This run uses the ASAP7 PDK with modified .lib files. The gates' delay, capacitance and power values were changed, so the results differ from those of the original ASAP7. The other PDK files (.lef, .gds, wire RC) are unchanged.

`src/rtl/adder_multi_cycle_16b_pkg.sv`:
```
// Shared constants for the multi-cycle 16-bit adder: FSM encoding and slice geometry.
// Imported by the RTL and by the testbench so both use the same encoding.
package adder_multi_cycle_16b_pkg;

    localparam int DATA_W     = 16;
    localparam int SLICE_W    = 4;
    localparam int NUM_SLICES = DATA_W / SLICE_W;

    localparam logic [1:0] STATE_IDLE = 2'd0;
    localparam logic [1:0] STATE_CALC = 2'd1;
    localparam logic [1:0] STATE_DONE = 2'd2;

endpackage

```
`src/rtl/adder_multi_cycle_16b_rca.sv`:
```
// Gate-level 4-bit ripple-carry adder, used as the single slice adder of the multi-cycle adder.
// The carry chain is written as separate nets so each bit's carry is an independent signal.
module AdderRippleCarry_4b_GL (
    input  logic [3:0] in0,
    input  logic [3:0] in1,
    input  logic       cin,
    output logic [3:0] sum,
    output logic       cout
);

    logic c1;
    logic c2;
    logic c3;

    assign sum[0] = in0[0] ^ in1[0] ^ cin;
    assign c1     = (in0[0] & in1[0]) | (cin & (in0[0] ^ in1[0]));
    assign sum[1] = in0[1] ^ in1[1] ^ c1;
    assign c2     = (in0[1] & in1[1]) | (c1 & (in0[1] ^ in1[1]));
    assign sum[2] = in0[2] ^ in1[2] ^ c2;
    assign c3     = (in0[2] & in1[2]) | (c2 & (in0[2] ^ in1[2]));
    assign sum[3] = in0[3] ^ in1[3] ^ c3;
    assign cout   = (in0[3] & in1[3]) | (c3 & (in0[3] ^ in1[3]));

endmodule

```
`src/rtl/adder_multi_cycle_16b.sv`:
```
// 16-bit adder that reuses one 4-bit ripple-carry slice over four CALC cycles.
// Control FSM and datapath live in separate blocks; dbg_state exposes the FSM.
module adder_multi_cycle_16b
    import adder_multi_cycle_16b_pkg::*;
(
    input  logic        clk,
    input  logic        rst,
    input  logic        istream_val,
    output logic        istream_rdy,
    input  logic [15:0] in0,
    input  logic [15:0] in1,
    input  logic        cin,
    output logic        ostream_val,
    input  logic        ostream_rdy,
    output logic [15:0] sum,
    output logic        cout,
    output logic [1:0]  dbg_state
);

    // Handshakes: a transfer happens on a rising edge where val and rdy are both
    // high; the sender holds data stable while val is high and rdy is low.
    logic [1:0]  state;
    logic [1:0]  state_next;
    logic [1:0]  k;
    logic        carry;
    logic [15:0] op0;
    logic [15:0] op1;
    logic [3:0]  slice_a;
    logic [3:0]  slice_b;
    logic [3:0]  slice_sum;
    logic        slice_cout;
    logic        in_xfer;
    logic        out_xfer;
    logic        calc_en;
    logic        calc_last;

    // ---------------- control ----------------
    assign istream_rdy = (state == STATE_IDLE);
    assign ostream_val = (state == STATE_DONE);
    assign in_xfer     = istream_val && istream_rdy;
    assign out_xfer    = ostream_val && ostream_rdy;
    assign calc_en     = (state == STATE_CALC);
    assign calc_last   = calc_en && (k == 2'd3);
    assign dbg_state   = state;

    always_comb begin
        state_next = state;
        case (state)
            STATE_IDLE: if (in_xfer)   state_next = STATE_CALC;
            STATE_CALC: if (calc_last) state_next = STATE_DONE;
            STATE_DONE: if (out_xfer)  state_next = STATE_IDLE;
            default:                   state_next = STATE_IDLE;
        endcase
    end

    always_ff @(posedge clk) begin
        if (rst) begin
            state <= STATE_IDLE;
        end else begin
            state <= state_next;
        end
    end

    // ---------------- datapath ----------------
    always_comb begin
        slice_a = op0[3:0];
        slice_b = op1[3:0];
        case (k)
            2'd1: begin slice_a = op0[7:4];   slice_b = op1[7:4];   end
            2'd2: begin slice_a = op0[11:8];  slice_b = op1[11:8];  end
            2'd3: begin slice_a = op0[15:12]; slice_b = op1[15:12]; end
            default: ;
        endcase
    end

    AdderRippleCarry_4b_GL u_slice_adder (
        .in0  (slice_a),
        .in1  (slice_b),
        .cin  (carry),
        .sum  (slice_sum),
        .cout (slice_cout)
    );

    always_ff @(posedge clk) begin
        if (rst) begin
            op0   <= '0;
            op1   <= '0;
            k     <= '0;
            carry <= 1'b0;
            sum   <= '0;
            cout  <= 1'b0;
        end else if (in_xfer) begin
            op0   <= in0;
            op1   <= in1;
            carry <= cin;
            k     <= '0;
        end else if (calc_en) begin
            case (k)
                2'd0:    sum[3:0]   <= slice_sum;
                2'd1:    sum[7:4]   <= slice_sum;
                2'd2:    sum[11:8]  <= slice_sum;
                default: sum[15:12] <= slice_sum;
            endcase
            carry <= slice_cout;
            k     <= k + 2'd1;
            if (calc_last) begin
                cout <= slice_cout;
            end
        end
    end

endmodule
```
`config.mk`:
```
export PLATFORM = asap7
export DESIGN_NAME = adder_multi_cycle_16b
export DESIGN_NICKNAME = d
export VERILOG_FILES = /design/src/rtl/adder_multi_cycle_16b_pkg.sv /design/src/rtl/adder_multi_cycle_16b_rca.sv /design/src/rtl/adder_multi_cycle_16b.sv
export SDC_FILE = /design/constraint.sdc
export NUM_CORES = 1
export LEC_CHECK = 0
export ABC_AREA = 1
export ABC_CLOCK_PERIOD_IN_PS = 825
export BUFFER_PORTS_ARGS = -buffer_cell BUFx2_ASAP7_75t_R
export CAP_MARGIN = 20
export CORE_ASPECT_RATIO = 0.7
export CORE_MARGIN = 1.5
export CORE_UTILIZATION = 30
export CORNER = TC
export DETAILED_ROUTE_END_ITERATION = 16
export GPL_ROUTABILITY_DRIVEN = 0
export REMOVE_ABC_BUFFERS = 1
export SETUP_SLACK_MARGIN = 50.0
export SYNTH_ARGS = -nofsm -noshare
export SYNTH_HDL_FRONTEND = slang
export SYNTH_HIERARCHICAL = 1
export SYNTH_MINIMUM_KEEP_SIZE = 0
export SYNTH_SLANG_ARGS = --single-unit
export TC_NLDM_LIB_FILES = /design/modified/asap7sc7p5t_AO_RVT_TT_nldm_211120.lib /design/modified/asap7sc7p5t_INVBUF_RVT_TT_nldm_220122.lib /design/modified/asap7sc7p5t_OA_RVT_TT_nldm_211120.lib /design/modified/asap7sc7p5t_SIMPLE_RVT_TT_nldm_211120.lib /design/modified/asap7sc7p5t_SEQ_RVT_TT_nldm_220123.lib
```
`constraint.sdc`:
```
# times in ps, capacitances in fF
create_clock -name clk -period 825 [get_ports clk]
set_clock_uncertainty 10 [all_clocks]
set_input_delay 82.5 -clock clk [delete_from_list [all_inputs] [get_ports clk]]
set_output_delay 82.5 -clock clk [all_outputs]
set_load 3 [all_outputs]
```
`asap7_excerpts/config.mk`:
```
# Some lines of asap7/config.mk
# A value set with ?= is a default, which the design's own settings replace.
export DONT_USE_CELLS          = *x1p*_ASAP7* *xp*_ASAP7*
export DONT_USE_CELLS          += SDF* ICG*
export PLACE_DENSITY ?= 0.60
export MIN_ROUTING_LAYER       ?= M2
export MIN_CLK_ROUTING_LAYER   ?= M4
export MAX_ROUTING_LAYER       ?= M7
```
`asap7_excerpts/tech.lef`:
```
# Some lines of asap7/lef/asap7_tech_1x_201209.lef
LAYER M1
  TYPE ROUTING ;
  DIRECTION VERTICAL ;
  PITCH 0.036 ;
  WIDTH 0.018 ;
END M1
LAYER M2
  TYPE ROUTING ;
  DIRECTION HORIZONTAL ;
  WIDTH 0.018 ;
  PITCH 0.045 0.036 ;
END M2
LAYER M3
  TYPE ROUTING ;
  DIRECTION VERTICAL ;
  PITCH 0.036 ;
  WIDTH 0.018 ;
END M3
LAYER M4
  TYPE ROUTING ;
  DIRECTION HORIZONTAL ;
  PITCH 0.048 ;
  WIDTH 0.024 ;
END M4
LAYER M5
  TYPE ROUTING ;
  DIRECTION VERTICAL ;
  PITCH 0.048 ;
  WIDTH 0.024 ;
END M5
LAYER M6
  TYPE ROUTING ;
  DIRECTION HORIZONTAL ;
  PITCH 0.064 ;
  WIDTH 0.032 ;
END M6
LAYER M7
  TYPE ROUTING ;
  DIRECTION VERTICAL ;
  PITCH 0.064 ;
  WIDTH 0.032 ;
  TYPE ROUTING ;
  DIRECTION VERTICAL ;
END M7
# Some lines of asap7/lef/asap7sc7p5t_28_R_1x_220121a.lef
SITE asap7sc7p5t
  CLASS CORE ;
  SIZE 0.054 BY 0.270 ;
END asap7sc7p5t
```
`asap7_excerpts/setRC.tcl`:
```
# Some lines of asap7/setRC.tcl
# kohm/um and fF/um, for estimates until the routed wires are extracted.
set_layer_rc -layer M2 -resistance 4.62311E-02 -capacitance 1.84542E-01
set_layer_rc -layer M3 -resistance 3.63251E-02 -capacitance 1.53955E-01
set_layer_rc -layer M4 -resistance 2.03083E-02 -capacitance 1.89434E-01
set_layer_rc -layer M5 -resistance 1.93005E-02 -capacitance 1.71593E-01
set_layer_rc -layer M6 -resistance 1.18619E-02 -capacitance 1.76146E-01
set_layer_rc -layer M7 -resistance 1.25311E-02 -capacitance 1.47030E-01
set_wire_rc -signal -resistance 3.23151E-02 -capacitance 1.73323E-01
set_wire_rc -clock -resistance 5.13971E-02 -capacitance 1.44549E-01
```
`asap7_excerpts/modified/cells.lib`:
```
/* modified .lib (not the original values) */
/* An excerpt, not the whole library; the values are the modified ones that the flow read. Cells:
   for some kinds of gate, the type with the most total area after synthesis (run 1). It also covers
   part of the worst setup path after layout (run 1). Some of that path's arcs have their delay
   table, with only the index points near the path's slews and loads. Where several tables fit an
   arc's edges, the slowest sets its delay; tables that set no delay on this path are left out.
   Further tables are examples, with their first few index points only. Units and nominal
   conditions, the same in each file, are given once. Other cells, attributes and tables are
   omitted. */
/* /design/modified/asap7sc7p5t_AO_RVT_TT_nldm_211120.lib (modified) */
library (asap7sc7p5t_AO_RVT_TT_nldm_211120) {
  delay_model : table_lookup;
  capacitive_load_unit (1,ff);
  leakage_power_unit : "1pW";
  time_unit : "1ps";
  voltage_unit : "1V";
  nom_voltage : 0.7;
  lu_table_template (delay_template_7x7_x1) {
    variable_1 : input_net_transition;
    variable_2 : total_output_net_capacitance;
  }
  power_lut_template (power_template_7x7_x1) {
    variable_1 : input_transition_time;
    variable_2 : total_output_net_capacitance;
  }
  cell (AOI21x1_ASAP7_75t_R) {
    area : 0.11664;
    leakage_power () {
      value : 90.1409;
    }
    pin (Y) {
      direction : output;
      function : "(!A1 * !B) + (!A2 * !B)";
      max_capacitance : 23.04;
      timing () {
        related_pin : "A1";
        timing_sense : negative_unate;
        timing_type : combinational;
        cell_rise (delay_template_7x7_x1) {
          index_1 ("5, 10");
          index_2 ("0.36, 0.72");
          values ( \
            "7.31935, 8.68816", \
            "8.43658, 9.7924" \
          );
        }
      }
      internal_power () {
        related_pin : "B";
        when : "(!A1 * !A2)";
        rise_power (power_template_7x7_x1) {
          index_1 ("5, 10, 20");
          index_2 ("0.36, 0.72, 1.44");
          values ( \
            "0.276486, 0.280788, 0.286038", \
            "0.270224, 0.275575, 0.280416", \
            "0.269939, 0.269872, 0.271552" \
          );
        }
      }
    }
    pin (A1) {
      direction : input;
      capacitance : 0.745388;
    }
    pin (A2) {
      direction : input;
      capacitance : 0.645404;
    }
    pin (B) {
      direction : input;
      capacitance : 0.760028;
    }
  }
}
/* /design/modified/asap7sc7p5t_INVBUF_RVT_TT_nldm_220122.lib (modified) */
library (asap7sc7p5t_INVBUF_RVT_TT_nldm_211120) {
  lu_table_template (delay_template_7x7_x1) {
    variable_1 : input_net_transition;
    variable_2 : total_output_net_capacitance;
  }
  cell (BUFx6f_ASAP7_75t_R) {
    area : 0.1458;
    leakage_power () {
      value : 229.192;
    }
    pin (Y) {
      direction : output;
      function : "A";
      max_capacitance : 184.32;
      timing () {
        related_pin : "A";
        timing_sense : positive_unate;
        timing_type : combinational;
        cell_rise (delay_template_7x7_x1) {
          index_1 ("5, 10, 20");
          index_2 ("2.88, 5.76, 11.52");
          values ( \
            "11.3105, 13.175, 16.4494", \
            "12.6433, 14.504, 17.7831", \
            "15.1886, 17.0418, 20.3073" \
          );
        }
      }
    }
    pin (A) {
      direction : input;
      capacitance : 0.890124;
    }
  }
  cell (INVx1_ASAP7_75t_R) {
    area : 0.04374;
    leakage_power () {
      value : 19.4403;
    }
    pin (Y) {
      direction : output;
      function : "!A";
      max_capacitance : 46.08;
    }
    pin (A) {
      direction : input;
      capacitance : 0.508341;
    }
  }
  cell (INVx3_ASAP7_75t_R) {
    area : 0.0729;
    pin (Y) {
      direction : output;
      function : "!A";
      max_capacitance : 92.16;
      timing () {
        related_pin : "A";
        timing_sense : negative_unate;
        timing_type : combinational;
        cell_rise (delay_template_7x7_x1) {
          index_1 ("40, 80");
          index_2 ("1.44, 2.88, 5.76");
          values ( \
            "8.69064, 11.4453, 15.5469", \
            "11.6677, 15.4749, 21.1116" \
          );
        }
      }
    }
    pin (A) {
      direction : input;
      capacitance : 1.44883;
    }
  }
}
/* /design/modified/asap7sc7p5t_OA_RVT_TT_nldm_211120.lib (modified) */
library (asap7sc7p5t_OA_RVT_TT_nldm_211120) {
  lu_table_template (delay_template_7x7_x1) {
    variable_1 : input_net_transition;
    variable_2 : total_output_net_capacitance;
  }
  power_lut_template (power_template_7x7_x1) {
    variable_1 : input_transition_time;
    variable_2 : total_output_net_capacitance;
  }
  cell (OAI21x1_ASAP7_75t_R) {
    area : 0.11664;
    leakage_power () {
      value : 82.6501;
    }
    pin (Y) {
      direction : output;
      function : "(!A1 * !A2) + (!B)";
      max_capacitance : 46.08;
      timing () {
        related_pin : "A1";
        timing_sense : negative_unate;
        timing_type : combinational;
        cell_rise (delay_template_7x7_x1) {
          index_1 ("5, 10");
          index_2 ("0.72, 1.44");
          values ( \
            "8.98849, 11.4678", \
            "10.3083, 12.8125" \
          );
        }
      }
      internal_power () {
        related_pin : "B";
        when : "(!A1 * A2)";
        rise_power (power_template_7x7_x1) {
          index_1 ("5, 10");
          index_2 ("0.72, 1.44, 2.88");
          values ( \
            "0.319615, 0.323048, 0.328564", \
            "0.310305, 0.316522, 0.318782" \
          );
        }
      }
    }
    pin (A1) {
      direction : input;
      capacitance : 0.856548;
    }
    pin (A2) {
      direction : input;
      capacitance : 0.733423;
    }
    pin (B) {
      direction : input;
      capacitance : 0.963031;
    }
  }
}
/* /design/modified/asap7sc7p5t_SIMPLE_RVT_TT_nldm_211120.lib (modified) */
library (asap7sc7p5t_SIMPLE_RVT_TT_nldm_211120) {
  lu_table_template (delay_template_7x7_x1) {
    variable_1 : input_net_transition;
    variable_2 : total_output_net_capacitance;
  }
  cell (AND3x1_ASAP7_75t_R) {
    area : 0.08748;
    leakage_power () {
      value : 57.4332;
    }
    pin (Y) {
      direction : output;
      function : "(A * B * C)";
      max_capacitance : 46.08;
      timing () {
        related_pin : "A";
        timing_sense : positive_unate;
        timing_type : combinational;
        cell_rise (delay_template_7x7_x1) {
          index_1 ("5, 10");
          index_2 ("0.72, 1.44, 2.88");
          values ( \
            "17.9606, 21.0622, 26.3664", \
            "19.0232, 22.1635, 27.4069" \
          );
        }
      }
    }
    pin (A) {
      direction : input;
      capacitance : 0.548472;
    }
    pin (B) {
      direction : input;
      capacitance : 0.514304;
    }
    pin (C) {
      direction : input;
      capacitance : 0.51363;
    }
  }
  cell (FAx1_ASAP7_75t_R) {
    area : 0.20412;
    leakage_power () {
      value : 95.4851;
    }
    pin (CON) {
      direction : output;
      function : "(!A * !B) + (!A * !CI) + (!B * !CI)";
      max_capacitance : 46.08;
    }
    pin (SN) {
      direction : output;
      function : "(A * B * !CI) + (A * !B * CI) + (!A * B * CI) + (!A * !B * !CI)";
      max_capacitance : 46.08;
      timing () {
        related_pin : "CI";
        timing_sense : positive_unate;
        timing_type : combinational;
        when : "(!A * B)";
        cell_fall (delay_template_7x7_x1) {
          index_1 ("5, 10");
          index_2 ("1.44, 2.88");
          values ( \
            "47.9711, 73.6537", \
            "49.227, 75.0533" \
          );
        }
      }
    }
    pin (A) {
      direction : input;
      capacitance : 1.53465;
    }
    pin (B) {
      direction : input;
      capacitance : 1.67724;
    }
    pin (CI) {
      direction : input;
      capacitance : 1.25535;
    }
  }
  cell (NAND2x1_ASAP7_75t_R) {
    area : 0.08748;
    leakage_power () {
      value : 37.4066;
    }
    pin (Y) {
      direction : output;
      function : "(!A) + (!B)";
      max_capacitance : 46.08;
      timing () {
        related_pin : "A";
        timing_sense : negative_unate;
        timing_type : combinational;
        cell_fall (delay_template_7x7_x1) {
          index_1 ("20, 40");
          index_2 ("1.44, 2.88, 5.76");
          values ( \
            "12.7467, 17.0601, 25.089", \
            "15.8198, 20.8619, 29.7571" \
          );
        }
      }
    }
    pin (A) {
      direction : input;
      capacitance : 0.960478;
    }
    pin (B) {
      direction : input;
      capacitance : 0.960621;
    }
  }
  cell (NOR2x1_ASAP7_75t_R) {
    area : 0.08748;
    leakage_power () {
      value : 32.0045;
    }
    pin (Y) {
      direction : output;
      function : "(!A * !B)";
      max_capacitance : 46.08;
      timing () {
        related_pin : "A";
        timing_sense : negative_unate;
        timing_type : combinational;
        cell_fall (delay_template_7x7_x1) {
          index_1 ("20, 40, 80");
          index_2 ("2.88, 5.76, 11.52");
          values ( \
            "20.6583, 29.7437, 47.859", \
            "27.2231, 36.6511, 55.0776", \
            "36.6644, 49.308, 69.1491" \
          );
        }
      }
    }
    pin (A) {
      direction : input;
      capacitance : 0.961306;
    }
    pin (B) {
      direction : input;
      capacitance : 0.976493;
    }
  }
  cell (OR3x1_ASAP7_75t_R) {
    area : 0.08748;
    leakage_power () {
      value : 48.4054;
    }
    pin (Y) {
      direction : output;
      function : "(A) + (B) + (C)";
      max_capacitance : 46.08;
      timing () {
        related_pin : "C";
        timing_sense : positive_unate;
        timing_type : combinational;
        cell_fall (delay_template_7x7_x1) {
          index_1 ("10, 20");
          index_2 ("0.72, 1.44, 2.88");
          values ( \
            "20.0611, 22.5429, 26.6485", \
            "21.5021, 23.9805, 28.0691" \
          );
        }
      }
    }
    pin (A) {
      direction : input;
      capacitance : 0.414056;
    }
    pin (B) {
      direction : input;
      capacitance : 0.387143;
    }
    pin (C) {
      direction : input;
      capacitance : 0.387344;
    }
  }
}
/* /design/modified/asap7sc7p5t_SEQ_RVT_TT_nldm_220123.lib (modified) */
library (asap7sc7p5t_SEQ_RVT_TT_nldm_220123) {
  lu_table_template (delay_template_7x7) {
    variable_1 : input_net_transition;
    variable_2 : total_output_net_capacitance;
  }
  power_lut_template (passive_power_template_7x1) {
    variable_1 : input_transition_time;
  }
  cell (DFFHQNx1_ASAP7_75t_R) {
    area : 0.2916;
    leakage_power () {
      value : 114.868;
    }
    pin (QN) {
      direction : output;
      function : "IQN";
      max_capacitance : 46.08;
      timing () {
        related_pin : "CLK";
        timing_sense : non_unate;
        timing_type : rising_edge;
        cell_rise (delay_template_7x7) {
          index_1 ("10, 20, 40");
          index_2 ("5.76, 11.52, 23.04");
          values ( \
            "63.5236, 83.6131, 122.414", \
            "66.2945, 86.3838, 125.188", \
            "70.8882, 90.9891, 129.78" \
          );
        }
      }
    }
    pin (CLK) {
      direction : input;
      capacitance : 0.360799;
      internal_power () {
        when : "(!D * !QN)";
        fall_power (passive_power_template_7x1) {
          index_1 ("5, 10");
          values ( \
            "0.59679, 0.593221" \
          );
        }
      }
    }
    pin (D) {
      direction : input;
      capacitance : 0.424705;
    }
    ff (IQN,IQNN) {
      clocked_on : "CLK";
      next_state : "!D";
    }
  }
}
```
The following results are with the modified .lib, not the original.
==> Cells and area after synthesis (run 1), for the excerpt's cell types <==
{ "synth_cell_usage": {"columns": ["cell_type", "count", "area_um2"], "rows": [
  ["DFFHQNx1", 54, 15.746],
  ["AOI21x1", 55, 6.415],
  ["OAI21x1", 33, 3.849],
  ["INVx1", 55, 2.406],
  ["OR3x1", 20, 1.750],
  ["NAND2x1", 11, 0.962],
  ["BUFx6f", 6, 0.875],
  ["FAx1", 4, 0.816],
  ["INVx3", 9, 0.656],
  ["NOR2x1", 4, 0.350],
  ["AND3x1", 2, 0.175],
  ["types not in the excerpt (15)", 63, 7.144],
  ["total", 316, 41.145]
]} }

==> Slew, load and delay along the final worst setup path (run 1) <==
Extracted parasitics: loads include the wires, and delays are computed at the effective capacitance, not at the whole load.
{ "layout_path_start": {"path_type": "reg2reg", "launch_clk_at_ps": 41.7} }
{ "layout_arcs": {"columns": ["cell_type", "pins", "edge_in_out", "input_wire_delay_ps", "input_slew_ps", "load_cap_fF", "cell_delay_ps"], "rows": [
  ["DFFHQNx1", "CLK to QN", "rise to rise", 0.0, 18.1, 9.27, 77.6],
  ["NOR2x1", "A to Y", "rise to fall", 0.8, 79.9, 7.77, 55.8],
  ["AOI22x1", "A1 to Y", "fall to rise", 0.5, 69.4, 1.28, 27.1],
  ["NAND2x1", "A to Y", "rise to fall", 0.2, 30.3, 1.60, 14.8],
  ["FAx1", "A to CON", "fall to rise", 0.1, 16.8, 1.81, 30.0],
  ["INVx3", "A to Y", "rise to fall", 0.2, 48.0, 1.28, 7.4],
  ["FAx1", "CI to CON", "fall to rise", 0.1, 8.3, 1.54, 24.8],
  ["INVx3", "A to Y", "rise to fall", 0.2, 43.9, 1.29, 7.2],
  ["FAx1", "CI to CON", "fall to rise", 0.1, 7.9, 1.50, 24.4],
  ["INVx3", "A to Y", "rise to fall", 0.1, 43.2, 1.32, 7.2],
  ["FAx1", "CI to SN", "fall to fall", 0.1, 8.0, 1.50, 49.5],
  ["INVx3", "A to Y", "fall to rise", 0.1, 46.1, 0.56, 7.4],
  ["INVx1", "A to Y", "rise to fall", 0.0, 8.3, 2.13, 7.8],
  ["OR3x1", "C to Y", "fall to fall", 0.2, 11.5, 0.82, 20.6],
  ["AOI21x1", "A1 to Y", "fall to rise", 0.1, 9.1, 0.58, 9.1]
]} }
{ "layout_path_end": {"t_arrival_ps": 415.4, "required_time_ps": 847.1, "path_slack_ps": 431.7} }

The following results are with the modified .lib, not the original.
==> results of run 1 <==
layer usage:
metal,routed length (um),part of all wire,global-route usage,vias up
M7,0,0,0,-
M6,0,0,0,0
M5,31,0.041,0.0120,0
M4,56,0.074,0.0211,31
M3,280,0.37,0.0644,101
M2,390,0.51,0.119,1378
M1,-,-,-,1097
placed cells by master, fill, tap and decap left out:
master / count
BUFx4: 5
OA21x2: 1
BUFx3: 1
OR3x1: 20
OAI21x1: 33
NOR2x1: 4
BUFx4f: 1
AOI22x1: 15
NAND2x2: 2
AND2x2: 1
INVx2: 3
INVx4: 1
AND3x1: 2
AOI21x1: 55
NAND3x2: 1
AO21x1: 21
BUFx2: 58
INVx1: 55
INVx3: 9
DFFHQNx1: 54
NAND2x1: 11
FAx1: 4
INVx5: 1
NOR2x2: 2
flip-flops by register name, indices dropped and copies added, names as in the netlist:
signal	cells
dbg_state	2
cout	1
carry	1
k	2
op1	16
op0	16
sum	16
layout make-up:
class / instances / area share
Clock buffer: 7 / 0.0154
Sequential cell: 54 / 0.346
Multi-Input combinational cell: 172 / 0.426
Inverter: 68 / 0.0739
Timing Repair Buffer: 58 / 0.0931
Clock inverter: 1 / 0.00128
Tap cell: 70 / 0.0448
path summary, 6_finish.rpt:
path	startpoint	to	slack, ps
max	k[0]	sum[15]	432
min	op1[15]	op1[15]	31
max reg2reg	k[0]	sum[15]	432
min reg2reg	op1[15]	op1[15]	31
synth_stat cells (all sizes together):
| cell | count | share of area |
|---|---|---|
| FA | 4 | 0.020 |
| AND2 | 1 | 0.0021 |
| NAND3 | 1 | 0.0071 |
| BUF | 22 | 0.064 |
| OAI21 | 33 | 0.094 |
| INV | 68 | 0.082 |
| OA21 | 1 | 0.0025 |
| NOR2 | 6 | 0.016 |
| AO21 | 21 | 0.045 |
| AOI22 | 15 | 0.053 |
| OR3 | 20 | 0.043 |
| NAND2 | 13 | 0.030 |
| AOI21 | 55 | 0.16 |
| AND3 | 2 | 0.0043 |
| DFFHQN | 54 | 0.38 |
worst max-delay path: stages (launching register included):
cell	delay [ps]
DFFHQNx1	78
NOR2x1	56
AOI22x1	27
NAND2x1	15
FAx1	30
INVx3	7
FAx1	25
INVx3	7
FAx1	24
INVx3	7
FAx1	50
INVx3	7
INVx1	8
OR3x1	21
AOI21x1	9
logic make-up after synthesis:
| kind of cell | Yosys count |
|---|---|
| flip-flops | 54 |
| AO/OA/AOI/OAI | 125 |
| adder cells (fa/ha/maj) | 4 |
| AND/OR/NAND/NOR | 43 |
| buffers and inverters | 90 |
where the power goes:
part / leakage [uW] / internal [uW] / switching, uW
Combinational: 0.0135 / 11.2 / 18.5
Clock: 0.000468 / 10.4 / 19.1
Sequential: 0.00605 / 87.3 / 3.51
Total: 0.0201 / 109 / 41.2
stage by stage:
stage          power [uW]   util  hold WS [ps]  setup slack [ps]  area [um2]
5_1_grt               156  0.346          33.1               414        45.6
3_3_place_gp          124  0.340          31.5               437        44.8
4_1_cts               151  0.346          31.8               430        45.6
3_5_place_dp          124  0.340          31.8               428        44.8
6_report              150  0.346          31.5               432        45.6
2_1_floorplan         116      -          29.4               455        38.5
==> impl_metrics.yaml, run 1 <==
placed_design:
  numPlacedInstances: 422
  post-dp-hpwl_um: 618
  portBuffers: 57
sta:
  drv_slew: 0
  fin_crit_ps: 393
  hold_violations: 0
  setup_viol: 0
  fmax_mhz: 2540
  period_share: 0.477
  rsz0062_at_grt: "false"
  worstMarginPinSlew_ps: 166
  slew_headroom: 0.481
  setup-tns-final_ps: 0
layout:
  fillers: 682
  layout.cells.non_filler: 430
  nNetsFinal: 400
  regArea_um2: 15.7
  synthToLayoutAreaGrowth_pct: 10.7
  drive_gt1_frac: 0.239
  diodes: 0
  multi_input_area_um2: 19.4
clocking:
  clk_pin_slew_worst_paths_ps: 18
  cts_setup_buffers: 0
  cts_buffer_depth: 2
  postCtsHoldBufs: 0
  ctsResizeCount: 0
  cts-buffers-inserted: 5
  h-tree-depth: 2
  cts_num_sinks: 54
  tritoncts: "built"
  cts_root_buffer: "BUFx4"
  worstSkewPairLatency_ps: 42
die:
  die_h_um: 12.8
  core_area_um2: 132
  die_w_um: 17.0
  num_io_pins: 58
  core.rowCount: 35
  initial_core_util: 0.313
  die-area_um2: 218
synth:
  ys_types: 26
  avgSynthCellArea_um2: 0.130
  synth-seq-cells: 54
  synth_comb_area_leader: "compound AO/OA/AOI/OAI gates"
  syn_area_um2: 41.1
  synth_compound_area_frac: 0.350
  yosysWarnings: 33
  synth-seq-area-share: 0.383
  synth-simple-area-share: 0.102
  synth_xor_area_frac: 0
  yosys.area_share.adder: 0.0198
  syn_inst: 316
detailed_routing:
  drt-vias-per-instance: 6.06
  wl_per_cell_um: 1.77
  drc: 0
  wl_um: 759
  antenna_left: 0
  dr.first_iter.drc_count: 29
  drt_first_pass_iters: 2
  vias: 2607
power:
  peakVddDrop_v: 0.000818
  leakage_uw: 0.0201
  powerDensity_nw_per_um2: 3290
worst_setup_path:
  reg2reg_depth: 14
  start_kind: "flop"
  cp.arrival_ps: 415
  critPathKind: "reg2reg"
  critPathCaptureType: "flop"
  cp_max_fo: 11
  worst_ep_required_time_ps: 847
grt:
  grt_max_degree: 67
  grt_use_total: 0.0436
  grt_pass1_vias: 2478
  grt_pass1_wl_mm: 1.23
  grt_overflow_total: 0
flow_run:
  max_cap_viol_count: 0
worst_hold_path:
  hold_class: "reg2reg"
  hold_depth: 1
run_status:
  status: "complete, no violations"
No activity file was read; power rests on OpenSTA's default activity.
==> run 2: changes to the inputs <==
Settings changed: ABC_CLOCK_PERIOD_IN_PS 825 to 410.
Clock period 825 ps to 410 ps, I/O delays scaled along.
The following results are with the modified .lib, not the original.
==> impl_metrics.yaml, run 2 (same netlist as run 1, synthesis figures left out) <==
run_status:
  status: "complete, no violations"
worst_setup_path:
  cp.arrival_ps: 363
  path_cells: "NOR2x2, AOI22x1, NAND2x1, FAx1, INVx3, FAx1, INVx3, FAx1, INVx3, FAx1, INVx3, INVx1, OR3x1, AOI21x1"
  critPathBufInv: 5
  critPathKind: "reg2reg"
  cpLargestDelayFamily: "adder cells"
  reg2reg_depth: 14
  cp_max_fo: 7
  cp_num_cells: 14
  worst_ep_required_time_ps: 431
  slowest_stage: "DFFHQNx2"
  critPathCaptureType: "flop"
  max_stage_delay_ps: 67
  start_kind: "flop"
grt:
  grt_use_total: 0.0455
  grt_max_degree: 51
  grt_pass1_vias: 2572
  grt_overflow_total: 0
  grt_pass1_wl_mm: 1.29
clocking:
  cts_buffer_depth: 2
  h-tree-depth: 2
  worstSkewPairLatency_ps: 42
  cts_root_buffer: "BUFx4"
  cts_num_sinks: 54
  cts-buffers-inserted: 5
  postCtsHoldBufs: 0
  tritoncts: "built"
  clk_pin_slew_worst_paths_ps: 19
power:
  p_seq_frac: 0.603
  intPower_uw: 220
  comb_power_share: 0.204
  leakage_uw: 0.0211
  powerDensity_nw_per_um2: 6530
  sw_frac_of_total: 0.273
  clockPowerShare: 0.193
  power_uw: 303
  p_switching_uw: 82.6
  peakVddDrop_v: 0.00128
die:
  die_w_um: 17.0
  num_io_pins: 58
  die-area_um2: 218
  core.rowCount: 35
  core_area_um2: 132
  die_h_um: 12.8
  initial_core_util: 0.313
flow_run:
  max_cap_viol_count: 0
sta:
  period_share: 0.833
  setup-tns-final_ps: 0
  rsz0062_at_grt: "false"
  fin_crit_ps: 342
  slew_headroom: 0.548
  fmax_mhz: 2930
  setup_viol: 0
  drv_slew: 0
  worstMarginPinSlew_ps: 145
  hold_violations: 0
worst_hold_path:
  hold_depth: 3
  hold_class: "in2reg"
detailed_routing:
  drc: 0
  wl_per_cell_um: 1.78
  drt-vias-per-instance: 6.20
  vias: 2716
  wl_um: 780
  antenna_left: 0
  dr.first_iter.drc_count: 47
  drt_first_pass_iters: 4
layout:
  final_util: 0.352
  diodes: 0
  nNetsFinal: 408
  layout_common_cells: "58 x BUFx2, 55 x INVx1, 55 x AOI21x1"
  layout_commonest_cell: "BUFx2"
  drive_gt1_frac: 0.261
  top_regs: "op0 x16, op1 x16, sum x16"
  synthToLayoutAreaGrowth_pct: 12.8
  fillers: 674
placed_design:
  post-dp-hpwl_um: 631
  portBuffers: 57
run 2: cell types whose count changed in the layout (fill, tap and decap cells not counted):
cell and delta:
BUFx3 +6, BUFx6f +2, DFFHQNx1 -2, DFFHQNx2 +2
run 2: stage by stage:
| stage | hold WS [ps] | setup WS [ps] | cells | cell area [um2] |
|---|---|---|---|---|
| floorplan | 26.3 | 39.6 | 294 | 38.5 |
| global placement | 31.6 | 51.4 | 426 | 45.2 |
| detailed placement | 31.9 | 44.4 | 426 | 45.2 |
| CTS | 2.18 | 55.7 | 434 | 46.0 |
| global route | 1.66 | 50.7 | 438 | 46.4 |
| finish | 2.78 | 68.4 | 438 | 46.4 |
run 2: path summary, 6_finish.rpt:
check | startpoint | endpoint | slack [ps]
max | k[0] | sum[7] | 68
min | in0[0] | op0[0] | 3
max reg2reg | k[0] | sum[7] | 68
min reg2reg | op0[11] | op0[11] | 31
run 2: metal layers:
| layer | track usage | wire length (um) | vias up |
|---|---|---|---|
| M3 | 0.0682 | 286 | 127 |
| M6 | 0 | 0 | 0 |
| M7 | 0 | 0 | - |
| M2 | 0.126 | 404 | 1442 |
| M4 | 0.0171 | 55 | 33 |
| M1 | - | - | 1114 |
| M5 | 0.0143 | 33 | 0 |
run 2: area by class of cell:
cell class | instances | area (um2) | area share
tap | 70 | 2.04 | 0.0440
inverter | 68 | 3.37 | 0.0726
clock inverter | 1 | 0.0583 | 0.00126
clock buffer | 7 | 0.700 | 0.0151
sequential | 54 | 15.8 | 0.340
timing repair buffer | 66 | 5.06 | 0.109
multi-input combinational | 172 | 19.4 | 0.418
run 2: repair_timing:
item | 4_1_cts | 5_1_grt
hold endpoints to repair | 0 | 0
pin swaps | 0 | 3
endpoints found under the setup margin | 4 | 4
gates resized for setup | 1 | 1
setup buffers | 0 | 4
run 2: power by group through the flow:
stage / sequential (uW) / combinational (uW) / clock [uW]
2_1_floorplan: 187 / 46.5 / 0
3_3_place_gp: 188 / 61.0 / 0
3_5_place_dp: 189 / 61.3 / 0
4_1_cts: 183 / 61.4 / 60.4
5_1_grt: 183 / 66.7 / 64.6
6_report: 183 / 61.6 / 58.6
run 2: tightest hold or removal path: cells and delay by family:
| kind | cells | cell delay (ps) |
|---|---|---|
| buffers and inverters | 1 | 12 |
| AO/OA/AOI/OAI | 2 | 15 |
==> run 3: changes to the inputs <==
Settings changed: ABC_CLOCK_PERIOD_IN_PS 410 to 285.
Clock period 410 ps to 285 ps, I/O delays scaled along.
The following results are with the modified .lib, not the original.
==> impl_metrics.yaml, run 3 (same netlist as run 1, synthesis figures left out) <==
layout:
  top_regs: "op0 x16, op1 x16, sum x16"
  diodes: 0
  synthToLayoutAreaGrowth_pct: 23.7
  design_area_um2: 50.9
  drive_gt1_frac: 0.366
  layout_commonest_cell: "BUFx2"
  multi_input_area_um2: 19.7
  regArea_um2: 15.7
  fillers: 674
  nNetsFinal: 461
  final_util: 0.387
  layout_common_cells: "92 x BUFx2, 55 x AOI21x1, 54 x DFFHQNx1"
clocking:
  cts_buffer_depth: 2
  clk_pin_slew_worst_paths_ps: 20
  h-tree-depth: 2
  tritoncts: "built"
  worstSkewPairLatency_ps: 43
  cts-buffers-inserted: 5
  cts_num_sinks: 54
  cts_root_buffer: "BUFx4"
worst_setup_path:
  max_stage_delay_ps: 51
  path_cells: "BUFx6f, NAND2x2, INVx2, AOI22x1, NAND2x1, FAx1, INVx3, FAx1, INVx3, FAx1, INVx3, FAx1, INVx3, INVx2, OR3x1, AOI21x1"
  critPathKind: "reg2reg"
  reg2reg_slack_ps: -38
  critPathCaptureType: "flop"
  cp.arrival_ps: 344
  cp_max_fo: 5
  worst_ep_required_time_ps: 307
  cpLargestDelayFamily: "adder cells"
  slowest_stage: "FAx1"
  critPathBufInv: 7
  start_kind: "flop"
detailed_routing:
  vias: 2908
  wl_per_cell_um: 1.73
  wl_um: 847
  drt-vias-per-instance: 5.92
  drt_first_pass_iters: 3
  dr.first_iter.drc_count: 54
  drc: 0
  antenna_left: 0
grt:
  grt_pass1_vias: 2831
  grt_pass1_wl_mm: 1.36
  grt_max_degree: 36
  grt_overflow_total: 0
  grt_use_total: 0.0479
die:
  num_io_pins: 58
  initial_core_util: 0.313
  die_w_um: 17.0
  core.rowCount: 35
  die-area_um2: 218
  core_area_um2: 132
  die_h_um: 12.8
sta:
  setup_slack_ps: -37.8
  rsz0062_at_grt: "true"
  slew_headroom: 0.598
  drv_slew: 0
  setup_viol: 8
  worstMarginPinSlew_ps: 129
  fin_crit_ps: 323
  period_share: 1.13
  holdWs_ps: 2.00
  hold_violations: 0
  fmax_mhz: 3100
worst_hold_path:
  hold_class: "in2reg"
placed_design:
  place_worst_setup_slack_ps: -44.0
  post-dp-hpwl_um: 648
  place_area_um2: 47.0
  portBuffers: 57
flow_run:
  max_cap_viol_count: 0
power:
  powerDensity_nw_per_um2: 8900
  power_uw: 453
  leakage_uw: 0.0243
  peakVddDrop_v: 0.00209
run_status:
  violations: "setup timing"
  status: "finished, violations left"
## run 3: what timing repair did
action / in CTS / in global routing
setup endpoints to repair: 16 / 24
gates cloned: 0 / 1
pin swaps: 20 / 24
hold buffers: 34 / 0
hold endpoints to repair: 34 / 0
setup buffers: 2 / 1
gates resized for setup: 7 / 4
## run 3: area by class of cell
| cell class | count | area share |
|---|---|---|
| inverters | 68 | 0.0687 |
| repair buffers | 118 | 0.180 |
| flip-flops and latches | 54 | 0.309 |
| clock buffers | 7 | 0.0137 |
| multi-input cells | 173 | 0.387 |
| well taps | 70 | 0.0401 |
| clock inverters | 1 | 0.00115 |
## run 3: power by group
part,switching (uW),internal (uW),leakage [uW]
Combinational,61.5,42.6,0.0178
Sequential,8.68,252,0.00605
Clock,57.7,30.0,0.000468
## run 3: through the flow
| stage | instances | setup TNS [ps] |
|---|---|---|
| 3_3_place_gp | 445 | -200 |
| 2_1_floorplan | 294 | -716 |
| 3_5_place_dp | 445 | -224 |
| 6_report | 491 | -165 |
| 5_1_grt | 491 | -296 |
| 4_1_cts | 489 | -183 |
## run 3: per-layer routing
metal	track usage	vias to the layer above	part of all wire	wire, um
M1	-	1221	-	-
M2	0.128	1533	0.48	410
M3	0.0767	122	0.40	342
M4	0.0189	32	0.072	61
M5	0.0135	0	0.038	32
M6	0	0	0	0
M7	0	-	0	0
## run 3: worst paths after layout
kind | endpoint | from | depth (start not counted)
worst max-delay path | sum[3] | k[0] | 16
worst min-delay path | op0[13] | in0[13] | 4
worst max register to register | sum[3] | k[0] | 16
worst min register to register | op0[10] | op0[10] | 1
## run 3: worst register-to-register path, stage by stage (launching register included)
cell      delay (ps)
DFFHQNx1          47
BUFx6f            19
NAND2x2           13
INVx2              6
AOI22x1           12
NAND2x1           13
FAx1              28
INVx3              7
FAx1              25
INVx3              7
FAx1              24
INVx3              8
FAx1              51
INVx3              9
INVx2              6
OR3x1             20
AOI21x1            9
